$ cat src/rtl/digct_arbiter_pkg.sv
// Shared definitions for the DigCt arbiter slice.
// Holds the FSM state encoding, the cell vector/result widths, the bit
// positions of IN1..IN5 / OUT1..OUT3, and a reference model of the cell's
// logic function.
package digct_arbiter_pkg;

  typedef enum logic [1:0] {
    IDLE    = 2'd0,
    ISSUE   = 2'd1,
    CAPTURE = 2'd2,
    DONE    = 2'd3
  } state_t;

  localparam int VEC_W = 5;
  localparam int RES_W = 3;

  localparam int IN1_B = 0;
  localparam int IN2_B = 1;
  localparam int IN3_B = 2;
  localparam int IN4_B = 3;
  localparam int IN5_B = 4;

  localparam int OUT1_B = 0;
  localparam int OUT2_B = 1;
  localparam int OUT3_B = 2;

  // Combinational view of the cell: 5-bit vector in, 3-bit result out.
  function automatic logic [RES_W-1:0] digct_ref(input logic [VEC_W-1:0] v);
    logic [RES_W-1:0] r;
    r[OUT1_B] = ~(~(v[IN1_B] | v[IN2_B]) & v[IN3_B]);
    r[OUT2_B] = ~(v[IN2_B] & v[IN3_B]);
    r[OUT3_B] = v[IN3_B] | ~v[IN4_B] | v[IN5_B];
    return r;
  endfunction

endpackage

$ cat src/rtl/digct_arbiter_if.sv
// Requester-side bus of the DigCt arbiter.
// Handshake: a requester raises REQ[i] with its VEC slice and holds both
// stable until it sees ACK[i] (one cycle). RES_VLD is the valid strobe for
// RES/RES_ID and is high exactly in the ACK cycle; there is no ready/back
// pressure on the result side, the requester must take it that cycle.
//   master : requester agents (drive REQ, VEC)
//   slave  : the arbiter (drives ACK, RES, RES_VLD, RES_ID, BUSY, TXN_CNT,
//            dbg_state)
interface digct_arbiter_if
  import digct_arbiter_pkg::*;
#(
  parameter int NREQ = 4,
  parameter int IDW  = 3,
  parameter int CNTW = 8
);
  logic [NREQ-1:0]       REQ;
  logic [NREQ*VEC_W-1:0] VEC;
  logic [NREQ-1:0]       ACK;
  logic [RES_W-1:0]      RES;
  logic                  RES_VLD;
  logic [IDW-1:0]        RES_ID;
  logic                  BUSY;
  logic [CNTW-1:0]       TXN_CNT;
  state_t                dbg_state;

  modport master (
    output REQ, VEC,
    input  ACK, RES, RES_VLD, RES_ID, BUSY, TXN_CNT, dbg_state
  );

  modport slave (
    input  REQ, VEC,
    output ACK, RES, RES_VLD, RES_ID, BUSY, TXN_CNT, dbg_state
  );
endinterface

$ cat src/rtl/digct_cell.sv
// DigCt logic cell: 5 inputs, 3 registered outputs.
// Ports: CLK; IN1..IN5 data inputs; OUT1..OUT3 registered results.
// The output register has no reset; its contents are meaningless until
// inputs have been stable for one rising edge.
module digct_cell (
  input  logic CLK,
  input  logic IN1,
  input  logic IN2,
  input  logic IN3,
  input  logic IN4,
  input  logic IN5,
  output logic OUT1,
  output logic OUT2,
  output logic OUT3
);
  always_ff @(posedge CLK) begin
    OUT1 <= ~(~(IN1 | IN2) & IN3);
    OUT2 <= ~(IN2 & IN3);
    OUT3 <= IN3 | ~IN4 | IN5;
  end
endmodule

$ cat src/rtl/digct_rr_pick.sv
// Combinational round-robin picker.
// Ports: req (per-requester request), ptr (highest-priority index);
// win (first requester with req high at or above ptr, wrapping),
// any (at least one request present; win is 0 when any is low).
module digct_rr_pick #(
  parameter int NREQ = 4,
  parameter int IDW  = 3
) (
  input  logic [NREQ-1:0] req,
  input  logic [IDW-1:0]  ptr,
  output logic [IDW-1:0]  win,
  output logic            any
);
  int idx;

  // Scan offsets from farthest to nearest so the nearest hit is written last.
  always_comb begin
    win = '0;
    any = 1'b0;
    idx = 0;
    for (int off = NREQ - 1; off >= 0; off--) begin
      idx = int'(ptr) + off;
      if (idx >= NREQ) idx = idx - NREQ;
      if (req[idx]) begin
        win = IDW'(idx);
        any = 1'b1;
      end
    end
  end
endmodule

$ cat src/rtl/digct_arbiter.sv
// Round-robin arbiter sharing one DigCt cell among NREQ requesters.
// Ports: CLK, RST (synchronous, active-high); bus (slave modport) carrying
// REQ/VEC in and ACK/RES/RES_VLD/RES_ID/BUSY/TXN_CNT/dbg_state out.
// Each transaction walks IDLE -> ISSUE -> CAPTURE -> DONE, one cycle each.
module digct_arbiter
  import digct_arbiter_pkg::*;
#(
  parameter int NREQ = 4,
  parameter int IDW  = 3,
  parameter int CNTW = 8
) (
  input  logic            CLK,
  input  logic            RST,
  digct_arbiter_if.slave  bus
);
  state_t           state_q, state_d;
  logic [IDW-1:0]   ptr_q, win_q, res_id_q, pick_win;
  logic             pick_any;
  logic [VEC_W-1:0] cell_in_q;
  logic [RES_W-1:0] cell_out, res_q;
  logic [CNTW-1:0]  cnt_q;
  logic [NREQ-1:0]  ack_c;

  digct_rr_pick #(.NREQ(NREQ), .IDW(IDW)) u_pick (
    .req (bus.REQ),
    .ptr (ptr_q),
    .win (pick_win),
    .any (pick_any)
  );

  digct_cell u_cell (
    .CLK  (CLK),
    .IN1  (cell_in_q[IN1_B]),
    .IN2  (cell_in_q[IN2_B]),
    .IN3  (cell_in_q[IN3_B]),
    .IN4  (cell_in_q[IN4_B]),
    .IN5  (cell_in_q[IN5_B]),
    .OUT1 (cell_out[OUT1_B]),
    .OUT2 (cell_out[OUT2_B]),
    .OUT3 (cell_out[OUT3_B])
  );

  always_comb begin
    state_d = state_q;
    case (state_q)
      IDLE:    if (pick_any) state_d = ISSUE;
      ISSUE:   state_d = CAPTURE;
      CAPTURE: state_d = DONE;
      DONE:    state_d = IDLE;
      default: state_d = IDLE;
    endcase
  end

  always_ff @(posedge CLK) begin
    if (RST) begin
      state_q   <= IDLE;
      ptr_q     <= '0;
      win_q     <= '0;
      cell_in_q <= '0;
      res_q     <= '0;
      res_id_q  <= '0;
      cnt_q     <= '0;
    end else begin
      state_q <= state_d;
      case (state_q)
        IDLE: begin
          if (pick_any) begin
            cell_in_q <= bus.VEC[int'(pick_win)*VEC_W +: VEC_W];
            win_q     <= pick_win;
            ptr_q     <= (int'(pick_win) == NREQ - 1) ? '0 : pick_win + IDW'(1);
          end
        end
        // Cell output register was loaded at the end of ISSUE.
        CAPTURE: begin
          res_q    <= cell_out;
          res_id_q <= win_q;
        end
        DONE:    cnt_q <= cnt_q + CNTW'(1);
        default: ;
      endcase
    end
  end

  always_comb begin
    ack_c = '0;
    if (state_q == DONE) ack_c[win_q] = 1'b1;
  end

  assign bus.ACK       = ack_c;
  assign bus.RES       = res_q;
  assign bus.RES_VLD   = (state_q == DONE);
  assign bus.RES_ID    = res_id_q;
  assign bus.BUSY      = (state_q != IDLE);
  assign bus.TXN_CNT   = cnt_q;
  assign bus.dbg_state = state_q;
endmodule
$ cat src/flat_wrapper.sv
// flat-port wrapper written by rule: the top's interface ports become plain ports
module digct_arbiter_flat import digct_arbiter_pkg::*;
#(
  parameter int NREQ = 4,
  parameter int IDW  = 3,
  parameter int CNTW = 8
)
  (CLK, RST, bus_REQ, bus_VEC, bus_ACK, bus_RES, bus_RES_VLD, bus_RES_ID, bus_BUSY, bus_TXN_CNT, bus_dbg_state);
  digct_arbiter_if #(.NREQ(NREQ), .IDW(IDW), .CNTW(CNTW)) bus_i ();
  input  logic CLK;
  input  logic RST;
  input wire logic [$bits(bus_i.REQ)-1:0] bus_REQ;
  input wire logic [$bits(bus_i.VEC)-1:0] bus_VEC;
  output wire logic [$bits(bus_i.ACK)-1:0] bus_ACK;
  output wire logic [$bits(bus_i.RES)-1:0] bus_RES;
  output wire logic [$bits(bus_i.RES_VLD)-1:0] bus_RES_VLD;
  output wire logic [$bits(bus_i.RES_ID)-1:0] bus_RES_ID;
  output wire logic [$bits(bus_i.BUSY)-1:0] bus_BUSY;
  output wire logic [$bits(bus_i.TXN_CNT)-1:0] bus_TXN_CNT;
  output wire logic [$bits(bus_i.dbg_state)-1:0] bus_dbg_state;
  assign bus_i.REQ = bus_REQ;
  assign bus_i.VEC = bus_VEC;
  assign bus_ACK = bus_i.ACK;
  assign bus_RES = bus_i.RES;
  assign bus_RES_VLD = bus_i.RES_VLD;
  assign bus_RES_ID = bus_i.RES_ID;
  assign bus_BUSY = bus_i.BUSY;
  assign bus_TXN_CNT = bus_i.TXN_CNT;
  assign bus_dbg_state = bus_i.dbg_state;
  digct_arbiter #(.NREQ(NREQ), .IDW(IDW), .CNTW(CNTW)) u_core (.CLK(CLK), .RST(RST), .bus(bus_i));
endmodule
$ cat config.mk
export PLATFORM = ihp-sg13g2
export DESIGN_NAME = digct_arbiter_flat
export DESIGN_NICKNAME = d
export VERILOG_FILES = /design/src/rtl/digct_arbiter_pkg.sv /design/src/rtl/digct_arbiter_if.sv /design/src/rtl/digct_cell.sv /design/src/rtl/digct_rr_pick.sv /design/src/rtl/digct_arbiter.sv /design/src/flat_wrapper.sv
export SDC_FILE = /design/constraint.sdc
export NUM_CORES = 1
export LEC_CHECK = 0
export BUFFER_PORTS_ARGS = -buffer_cell sg13g2_buf_1
export CAP_MARGIN = 40
export CORE_MARGIN = 20
export CORE_UTILIZATION = 46
export CTS_CLUSTER_SIZE = 5
export DETAILED_ROUTE_END_ITERATION = 8
export GPL_TIMING_DRIVEN = 0
export PLACE_DENSITY = 0.73
export SYNTH_ARGS = -nofsm -noshare
export SYNTH_HDL_FRONTEND = slang
export SYNTH_SLANG_ARGS = --single-unit
export TNS_END_PERCENT = 20
$ cat constraint.sdc
create_clock -name CLK -period 2.09 [get_ports CLK]
set_input_delay 0.5225 -clock CLK [delete_from_list [all_inputs] [get_ports CLK]]
set_output_delay 0.5225 -clock CLK [all_outputs]
set_load 0.01 [all_outputs]
==> impl_metrics.json, run 1 <==
{
  "row_count": 19,
  "area_growth_pct": 26.0,
  "vdd_drop_max_mv": 2.26,
  "cp-start-kind": "primary input",
  "hpwl_um": 4290,
  "drv_cap": 0,
  "leakagePower_nw": 141,
  "dpl_cell_area_um2": 3340,
  "max_freq_mhz": 606,
  "ant_nets": 0,
  "dieArea_um2": 13800,
  "vias": 1269,
  "nets": 281,
  "grt_pass1_vias": 1325,
  "final_cell_mix": "buf_1 (53), nand2_1 (34), dfrbpq_1 (29), tiehi (29), nor2_1 (21)",
  "clock_path_buffers": 2,
  "clock_latency_ns": 0.22,
  "synth.distinct_cells": 28,
  "wl_per_cell_um": 20.2,
  "post-route-period-util": 0.789,
  "gp_congestion": 0.509,
  "cts_buffers": 9,
  "power.total_mw": 1.28,
  "fin_skew_ns": 0.00517,
  "core-area_um2": 5550,
  "drv_fanout": 0,
  "hold_class": "reg -> reg",
  "cts_setup_buffers": 0,
  "dieHeight_um": 118,
  "drt_iter0_markers": 45,
  "antenna_found_initial": 0,
  "final_area_um2": 3490,
  "path_clk_slew_ns": 0.04,
  "layout_commonest_cell": "buf_1",
  "cts_root_buf": "buf_4",
  "clkSinkCount": 29,
  "initial_core_util": 0.499,
  "endpoint_kind": "flop",
  "pwr_density_cell_nw_per_um2": 367,
  "worstMarginPinSlew_ns": 0.270,
  "maxSlewViolCount": 0,
  "ys_ff_latch": 29,
  "io_pins": 48,
  "grt-ovfl-total": 0,
  "final_hold_viol_count": 0,
  "ys.warnings.count": 1,
  "cts_resized": 0,
  "vias_per_cell": 4.96,
  "gr-usage-all-layers": 0.0540,
  "finalSetupTns_ns": 0,
  "required_ns": 2.19,
  "grt_setup_unrepaired": "false",
  "drt_wl_total_um": 5160,
  "antenna_cells": 0,
  "syn_area_um2": 2770,
  "fin_crit_ns": 1.65,
  "grt_max_degree": 9,
  "netlist_instances": 165,
  "drcViolationCount": 0,
  "cts-hold-fix-buffers": 0,
  "drive_above_1_share": 0.0586,
  "synth_seq_area_share": 0.513,
  "finalSetupViolCount": 0,
  "worstSetupPathType": "in -> reg",
  "die_w_um": 118,
  "tritoncts": "done",
  "dr.pass1.iters": 4,
  "grt_first_pass_wirelength_um": 8090,
  "port_buffers": 47,
  "cp.arrival_ns": 1.75,
  "h-tree-depth": 3,
  "n_tap_cell": 0,
  "relSlewSlack": 0.892,
  "crit_fanout": 8,
  "avgSynthCellArea_um2": 16.8,
  "status": "complete, no violations"
}
area by class of cell:
cell class                      count  area, um2
Inverter                            7       38.1
Sequential cell                    29       1420
Buffer                              5       83.5
Tie cell                           29        210
Timing Repair Buffer               51        370
Fill cell                         308       2060
Clock inverter                      3       16.3
Multi-Input combinational cell    123       1220
Clock buffer                        9        131
final timing paths:
kind / from / to / slack [ns] / depth (start not counted)
min reg2reg: u_core.cell_in_q[3]$_SDFFE_PP0P_ / u_core.u_cell.OUT3$_DFF_P_ / 0.26 / 1
min: u_core.cell_in_q[3]$_SDFFE_PP0P_ / u_core.u_cell.OUT3$_DFF_P_ / 0.26 / 1
max reg2reg: u_core.ptr_q[1]$_SDFFE_PP0P_ / u_core.cell_in_q[4]$_SDFFE_PP0P_ / 0.63 / 9
max: bus_REQ[2] / u_core.cell_in_q[4]$_SDFFE_PP0P_ / 0.44 / 10
layer usage:
metal	GRT usage	wire, um
Metal2	0.148	3120
Metal5	0	0
Metal4	0	21
Metal3	0.0768	2020
where the power goes:
| group | switching, mW | internal [mW] |
|---|---|---|
| Clock | 0.133 | 0.161 |
| Combinational | 0.0819 | 0.0836 |
| Sequential | 0.0211 | 0.798 |
synthesized netlist by cell type, drive strengths merged:
cell	number	area (um2)
nor3	1	16.3
nand4	2	21.8
tiehi	1	7.26
a21o	2	25.4
nor2	21	152
a221oi	2	29.0
nand2b	3	27.2
nand3	1	9.07
xor2	4	58.1
mux2	10	181
and2	3	29.0
or2	2	18.1
and3	1	12.7
xnor2	5	72.6
dfrbpq	29	1420
o21ai	3	27.2
a22oi	6	65.1
nor4	3	43.5
inv	7	38.1
nor2b	4	36.3
a21oi	16	145
nand2	34	247
buf	5	83.5
cells by family (layout without fill, tap and decap cells):
logic type      count (synthesis)  after routing  share of synthesized area
flops                          29             29                      0.513
mux                            10             10                     0.0656
xor+xnor                        9              9                     0.0472
other cells                     1             29                    0.00262
buf+inv                        12             75                     0.0439
simple gates                   75             75                      0.222
compound gates                 29             29                      0.106
metrics by stage:
stage	utilization	cells	hold slack, ns	worst slack, ns
global route	0.628	256	0.270	0.371
detailed placement	0.602	244	0.246	0.231
floorplan	-	193	0.239	0.666
finish	0.628	256	0.257	0.441
global placement	0.597	240	0.245	0.466
CTS	0.628	256	0.257	0.455
flip-flops by register name, summed over array words and instances (netlist names):
signal,cells
u_core.bus.RES,3
u_core.bus.RES_ID,3
u_core.bus.TXN_CNT,8
u_core.bus.dbg_state,2
u_core.cell_in_q,5
u_core.ptr_q,2
u_core.u_cell.OUT1,1
u_core.u_cell.OUT2,1
u_core.u_cell.OUT3,1
u_core.win_q,3
worst max-delay path: stages:
cell	delay [ns]
buf_1	0.10
and2_1	0.10
a21o_1	0.11
a221oi_1	0.14
buf_4	0.16
buf_16	0.08
buf_1	0.20
mux2_1	0.21
a22oi_1	0.08
nand2_1	0.06
No activity file was read; power rests on OpenSTA's default activity.
==> run 2, diff against run 1 <==
--- a/config.mk
+++ b/config.mk
@@ -12,7 +12,7 @@
 export CTS_CLUSTER_SIZE = 5
 export DETAILED_ROUTE_END_ITERATION = 8
 export GPL_TIMING_DRIVEN = 0
-export PLACE_DENSITY = 0.73
+export PLACE_DENSITY = 0.75
 export SYNTH_ARGS = -nofsm -noshare
 export SYNTH_HDL_FRONTEND = slang
 export SYNTH_SLANG_ARGS = --single-unit
==> constraint.sdc (replaced) <==
create_clock -name CLK -period 1.3 [get_ports CLK]
set_input_delay 0.325 -clock CLK [delete_from_list [all_inputs] [get_ports CLK]]
set_output_delay 0.325 -clock CLK [all_outputs]
set_load 0.01 [all_outputs]
==> impl_metrics.json, run 2 (synthesized netlist as in run 1, its figures left out) <==
{
  "utilization": 0.638,
  "maxSlewViolCount": 0,
  "drv_cap": 0,
  "drt_iter0_markers": 83,
  "layout_commonest_cell": "buf_1",
  "area_growth_pct": 27.9,
  "cpLargestDelayFamily": "buffers and inverters",
  "required_ns": 1.40,
  "vias_per_cell": 4.94,
  "cpPeakStageDelay_ns": 0.16,
  "nets": 282,
  "die_w_um": 118,
  "hpwl_um": 4170,
  "clkSinkCount": 29,
  "grt-ovfl-total": 0,
  "dieHeight_um": 118,
  "gp_congestion": 0.500,
  "drcViolationCount": 0,
  "path_clk_slew_ns": 0.04,
  "worstSetupPathType": "in -> reg",
  "critical_path_cell_count": 10,
  "crit_fanout": 8,
  "grt_pass1_vias": 1335,
  "max_freq_mhz": 791,
  "row_count": 19,
  "layout_setup_ws_ns": 0.0357,
  "n_tap_cell": 0,
  "clock_power_share": 0.227,
  "cts_buffers": 9,
  "cts_root_buf": "buf_4",
  "port_buffers": 47,
  "gr-usage-all-layers": 0.0551,
  "grt_first_pass_wirelength_um": 8270,
  "cp-start-kind": "primary input",
  "min_path_cells": 1,
  "core-area_um2": 5550,
  "vdd_drop_max_mv": 5.88,
  "final_hold_viol_count": 0,
  "pwr_density_cell_nw_per_um2": 584,
  "endpoint_kind": "flop",
  "pre_cts_ws_ns": -0.391,
  "fin_skew_ns": 0.00443,
  "drive_above_1_share": 0.0895,
  "clock_latency_ns": 0.22,
  "ant_nets": 0,
  "worstMarginPinSlew_ns": 0.255,
  "dr_wl_metal3_um": 2030,
  "comb_power_share": 0.135,
  "grt_setup_unrepaired": "true",
  "drv_fanout": 0,
  "seq_power_share": 0.639,
  "final_area_um2": 3540,
  "dieArea_um2": 13800,
  "rr_worst_depth": 9,
  "wl_per_cell_um": 19.7,
  "dpl_cell_area_um2": 3340,
  "io_pins": 48,
  "cp_num_buf_inv": 4,
  "largest_register_ffs": 8,
  "metal4_length_um": 115,
  "p_int_mw": 1.69,
  "status": "complete, no violations",
  "antenna_found_initial": 0,
  "leakagePower_nw": 139,
  "cp_cell_sequence": "buf_1 > and2_1 > a21o_1 > a221oi_1 > buf_4 > buf_16 > buf_8 > mux2_1 > a22oi_1 > nand2_1",
  "wl_metal2_um": 2910,
  "switchingPower_mw": 0.376,
  "final_cell_mix": "buf_1 (53), nand2_1 (33), tiehi (29)",
  "hold_class": "reg -> reg",
  "grt_max_degree": 9,
  "critPathSlowestCell": "mux2_1",
  "initial_core_util": 0.499,
  "dr.pass1.iters": 4,
  "cts-hold-fix-buffers": 0,
  "tritoncts": "done",
  "cp.arrival_ns": 1.36,
  "finalSetupTns_ns": 0,
  "clock_path_buffers": 2,
  "finalSetupViolCount": 0,
  "post-route-period-util": 0.973,
  "drt_wl_total_um": 5050,
  "fin_crit_ns": 1.26,
  "vias": 1269,
  "h-tree-depth": 3,
  "antenna_cells": 0,
  "p_sw_frac": 0.182,
  "relSlewSlack": 0.898
}
-- run 2: cell count changes in the layout (fill, tap and decap cells not counted) --
cell | before | now
nor2_1 | 21 | 18
nor4_1 | 2 | 1
nor4_2 | 1 | 2
dfrbpq_2 | 0 | 2
nand2_1 | 34 | 33
nor2_2 | 0 | 3
nand2_2 | 0 | 1
buf_8 | 0 | 1
dfrbpq_1 | 29 | 27
-- run 2: stage by stage --
step           power [mW]  instances  hold slack [ns]
2_1_floorplan        1.52        193            0.239
3_3_place_gp         1.58        240            0.256
3_5_place_dp         1.59        244            0.263
4_1_cts              2.08        257            0.273
5_1_grt              2.15        257            0.284
6_report             2.07        257            0.272
-- run 2: worst paths after layout --
kind | from | end | slack, ns
worst max-delay path | bus_REQ[2] | u_core.cell_in_q[4]$_SDFFE_PP0P_ | 0.04
worst min register to register | u_core.cell_in_q[3]$_SDFFE_PP0P_ | u_core.u_cell.OUT3$_DFF_P_ | 0.27
worst max register to register | u_core.ptr_q[1]$_SDFFE_PP0P_ | u_core.cell_in_q[4]$_SDFFE_PP0P_ | 0.04
worst min-delay path | u_core.cell_in_q[3]$_SDFFE_PP0P_ | u_core.u_cell.OUT3$_DFF_P_ | 0.27
-- run 2: layer usage --
metal   track usage  vias to the layer above  share of wire
Metal1            -                      729              -
Metal2        0.153                      516           0.58
Metal3       0.0768                       24           0.40
Metal4            0                        0          0.023
Metal5            0                        -              0
-- run 2: final cells by class --
cell class	instances	area [um2]
fill	301	2010
sequential	29	1420
multi-input combinational	123	1240
timing repair buffer	52	394
tie	29	210
clock buffer	9	131
buffer	5	83.5
inverter	7	38.1
clock inverter	3	16.3
-- run 2: power groups by stage --
stage / registers, mW / clock network (mW) / logic [mW]
after floorplan: 1.32 / 0 / 0.193
after global placement: 1.33 / 0 / 0.253
after detailed placement: 1.33 / 0 / 0.265
after CTS: 1.32 / 0.484 / 0.280
after global routing: 1.32 / 0.517 / 0.310
final: 1.32 / 0.468 / 0.279
-- run 2: what timing repair did --
item / CTS / global route
setup buffers: 1 / 0
endpoints found under the setup margin: 7 / 10
gates resized for setup: 5 / 5
pin swaps: 2 / 1
==> run 3, diff against run 2 <==
--- a/config.mk
+++ b/config.mk
@@ -5,14 +5,14 @@
 export SDC_FILE = /design/constraint.sdc
 export NUM_CORES = 1
 export LEC_CHECK = 0
-export BUFFER_PORTS_ARGS = -buffer_cell sg13g2_buf_1
 export CAP_MARGIN = 40
 export CORE_MARGIN = 20
 export CORE_UTILIZATION = 46
 export CTS_CLUSTER_SIZE = 5
 export DETAILED_ROUTE_END_ITERATION = 8
+export DONT_BUFFER_PORTS = 1
 export GPL_TIMING_DRIVEN = 0
-export PLACE_DENSITY = 0.75
+export PLACE_DENSITY = 0.66
 export SYNTH_ARGS = -nofsm -noshare
 export SYNTH_HDL_FRONTEND = slang
 export SYNTH_SLANG_ARGS = --single-unit
==> impl_metrics.json, run 3 (synthesized netlist as in run 1, its figures left out) <==
{
  "grt_pass1_vias": 1247,
  "required_ns": 1.38,
  "nets": 239,
  "initial_core_util": 0.499,
  "rrSetupSlack_ns": 0.05,
  "cts_root_buf": "buf_4",
  "hold_class": "in -> reg",
  "gp_congestion": 0.541,
  "cpMostUsedCell": "buf_16",
  "fin_skew_ns": 0.00265,
  "status": "complete, no violations",
  "cp_cell_sequence": "and2_1 > a21o_1 > a221oi_1 > buf_4 > buf_16 > buf_16 > buf_1 > xnor2_1 > a21oi_1",
  "io_pins": 48,
  "ant_nets": 0,
  "n_tap_cell": 0,
  "dieHeight_um": 118,
  "layout_setup_ws_ns": 0.0482,
  "port_buffers": 0,
  "finalSetupViolCount": 0,
  "antenna_cells": 0,
  "cts-hold-fix-buffers": 0,
  "dr.pass1.iters": 4,
  "r2r_start": "u_core.ptr_q[1]$_SDFFE_PP0P_",
  "crit_fanout": 6,
  "area_growth_pct": 16.8,
  "dr_wl_metal3_um": 2470,
  "drt_wl_total_um": 5160,
  "worstMarginPinSlew_ns": 0.283,
  "worstSetupPathType": "reg -> reg",
  "dpl_cell_area_um2": 3000,
  "power.total_mw": 2.06,
  "cts_buffers": 9,
  "drive_above_1_share": 0.0981,
  "h-tree-depth": 3,
  "cp-start-kind": "flop",
  "utilization": 0.582,
  "cp.arrival_ns": 1.34,
  "pre_cts_ws_ns": -0.250,
  "path_clk_slew_ns": 0.04,
  "maxSlewViolCount": 0,
  "cpLargestDelayFamily": "buffers and inverters",
  "metal4_length_um": 35,
  "startpoint": "u_core.ptr_q[1]$_SDFFE_PP0P_",
  "drt_iter0_markers": 84,
  "leakagePower_nw": 159,
  "final_area_um2": 3230,
  "grt_setup_unrepaired": "true",
  "grt_first_pass_wirelength_um": 7980,
  "clock_latency_ns": 0.21,
  "clkSinkCount": 29,
  "endpoint_kind": "flop",
  "largest_register_ffs": 8,
  "drv_fanout": 0,
  "wl_metal2_um": 2660,
  "final_hold_viol_count": 0,
  "critPathSlowestCell": "dfrbpq_2",
  "hpwl_um": 4070,
  "post-route-period-util": 0.963,
  "grt_max_degree": 9,
  "vias": 1179,
  "core-area_um2": 5550,
  "cpPeakStageDelay_ns": 0.21,
  "max_freq_mhz": 799,
  "hp-start": "bus_REQ[3]",
  "wl_per_cell_um": 24.1,
  "drv_cap": 0,
  "clock_path_buffers": 2,
  "finalSetupTns_ns": 0,
  "pwr_density_cell_nw_per_um2": 637,
  "vias_per_cell": 5.51,
  "relSlewSlack": 0.887,
  "row_count": 19,
  "drcViolationCount": 0,
  "layout_commonest_cell": "nand2_1",
  "grt-ovfl-total": 0,
  "antenna_found_initial": 0,
  "vdd_drop_max_mv": 4.05,
  "final_cell_mix": "nand2_1 (34), tiehi (29), dfrbpq_1 (26)",
  "fin_crit_ns": 1.25,
  "tritoncts": "done",
  "gr-usage-all-layers": 0.0533,
  "cp_num_buf_inv": 4,
  "dieArea_um2": 13800,
  "die_w_um": 118
}
## run 3: what timing repair did
action	in CTS	in global routing
setup buffers	1	4
resized for setup	5	4
endpoints found under the hold margin	0	0
gates cloned	0	0
pin swaps	0	3
setup endpoints to repair	7	9
## run 3: per-stage QoR
stage / hold WS [ns] / cells
floorplan: 0.239 / 193
global placement: 0.261 / 193
detailed placement: 0.262 / 197
CTS: 0.260 / 210
global route: 0.259 / 214
finish: 0.261 / 214
## run 3: per-layer routing
layer / part of all wire / vias up / global-route usage
Metal1: - / 649 / -
Metal2: 0.52 / 521 / 0.132
Metal3: 0.48 / 9 / 0.0869
Metal4: 0.0068 / 0 / 0
Metal5: 0 / - / 0
## run 3: final cells by class
type,count,area [um2]
plain buffers,5,83.5
clock inverters,3,16.3
tie cells,29,210
flip-flops and latches,29,1430
clock buffers,9,131
inverters,7,38.1
fillers,311,2320
multi-input cells,123,1220
repair buffers,9,105
## run 3: path summary, 6_finish.rpt
kind                                  end  cells after the start
max reg2reg  u_core.ptr_q[1]$_SDFFE_PP0P_                      9
min          u_core.win_q[2]$_SDFFE_PP0P_                      2
max          u_core.ptr_q[1]$_SDFFE_PP0P_                      9
min reg2reg    u_core.u_cell.OUT3$_DFF_P_                      1
## run 3: report_power, final
part | internal [mW] | switching (mW) | total (mW)
clock network | 0.259 | 0.208 | 0.468
registers | 1.29 | 0.0400 | 1.33
logic | 0.145 | 0.119 | 0.264
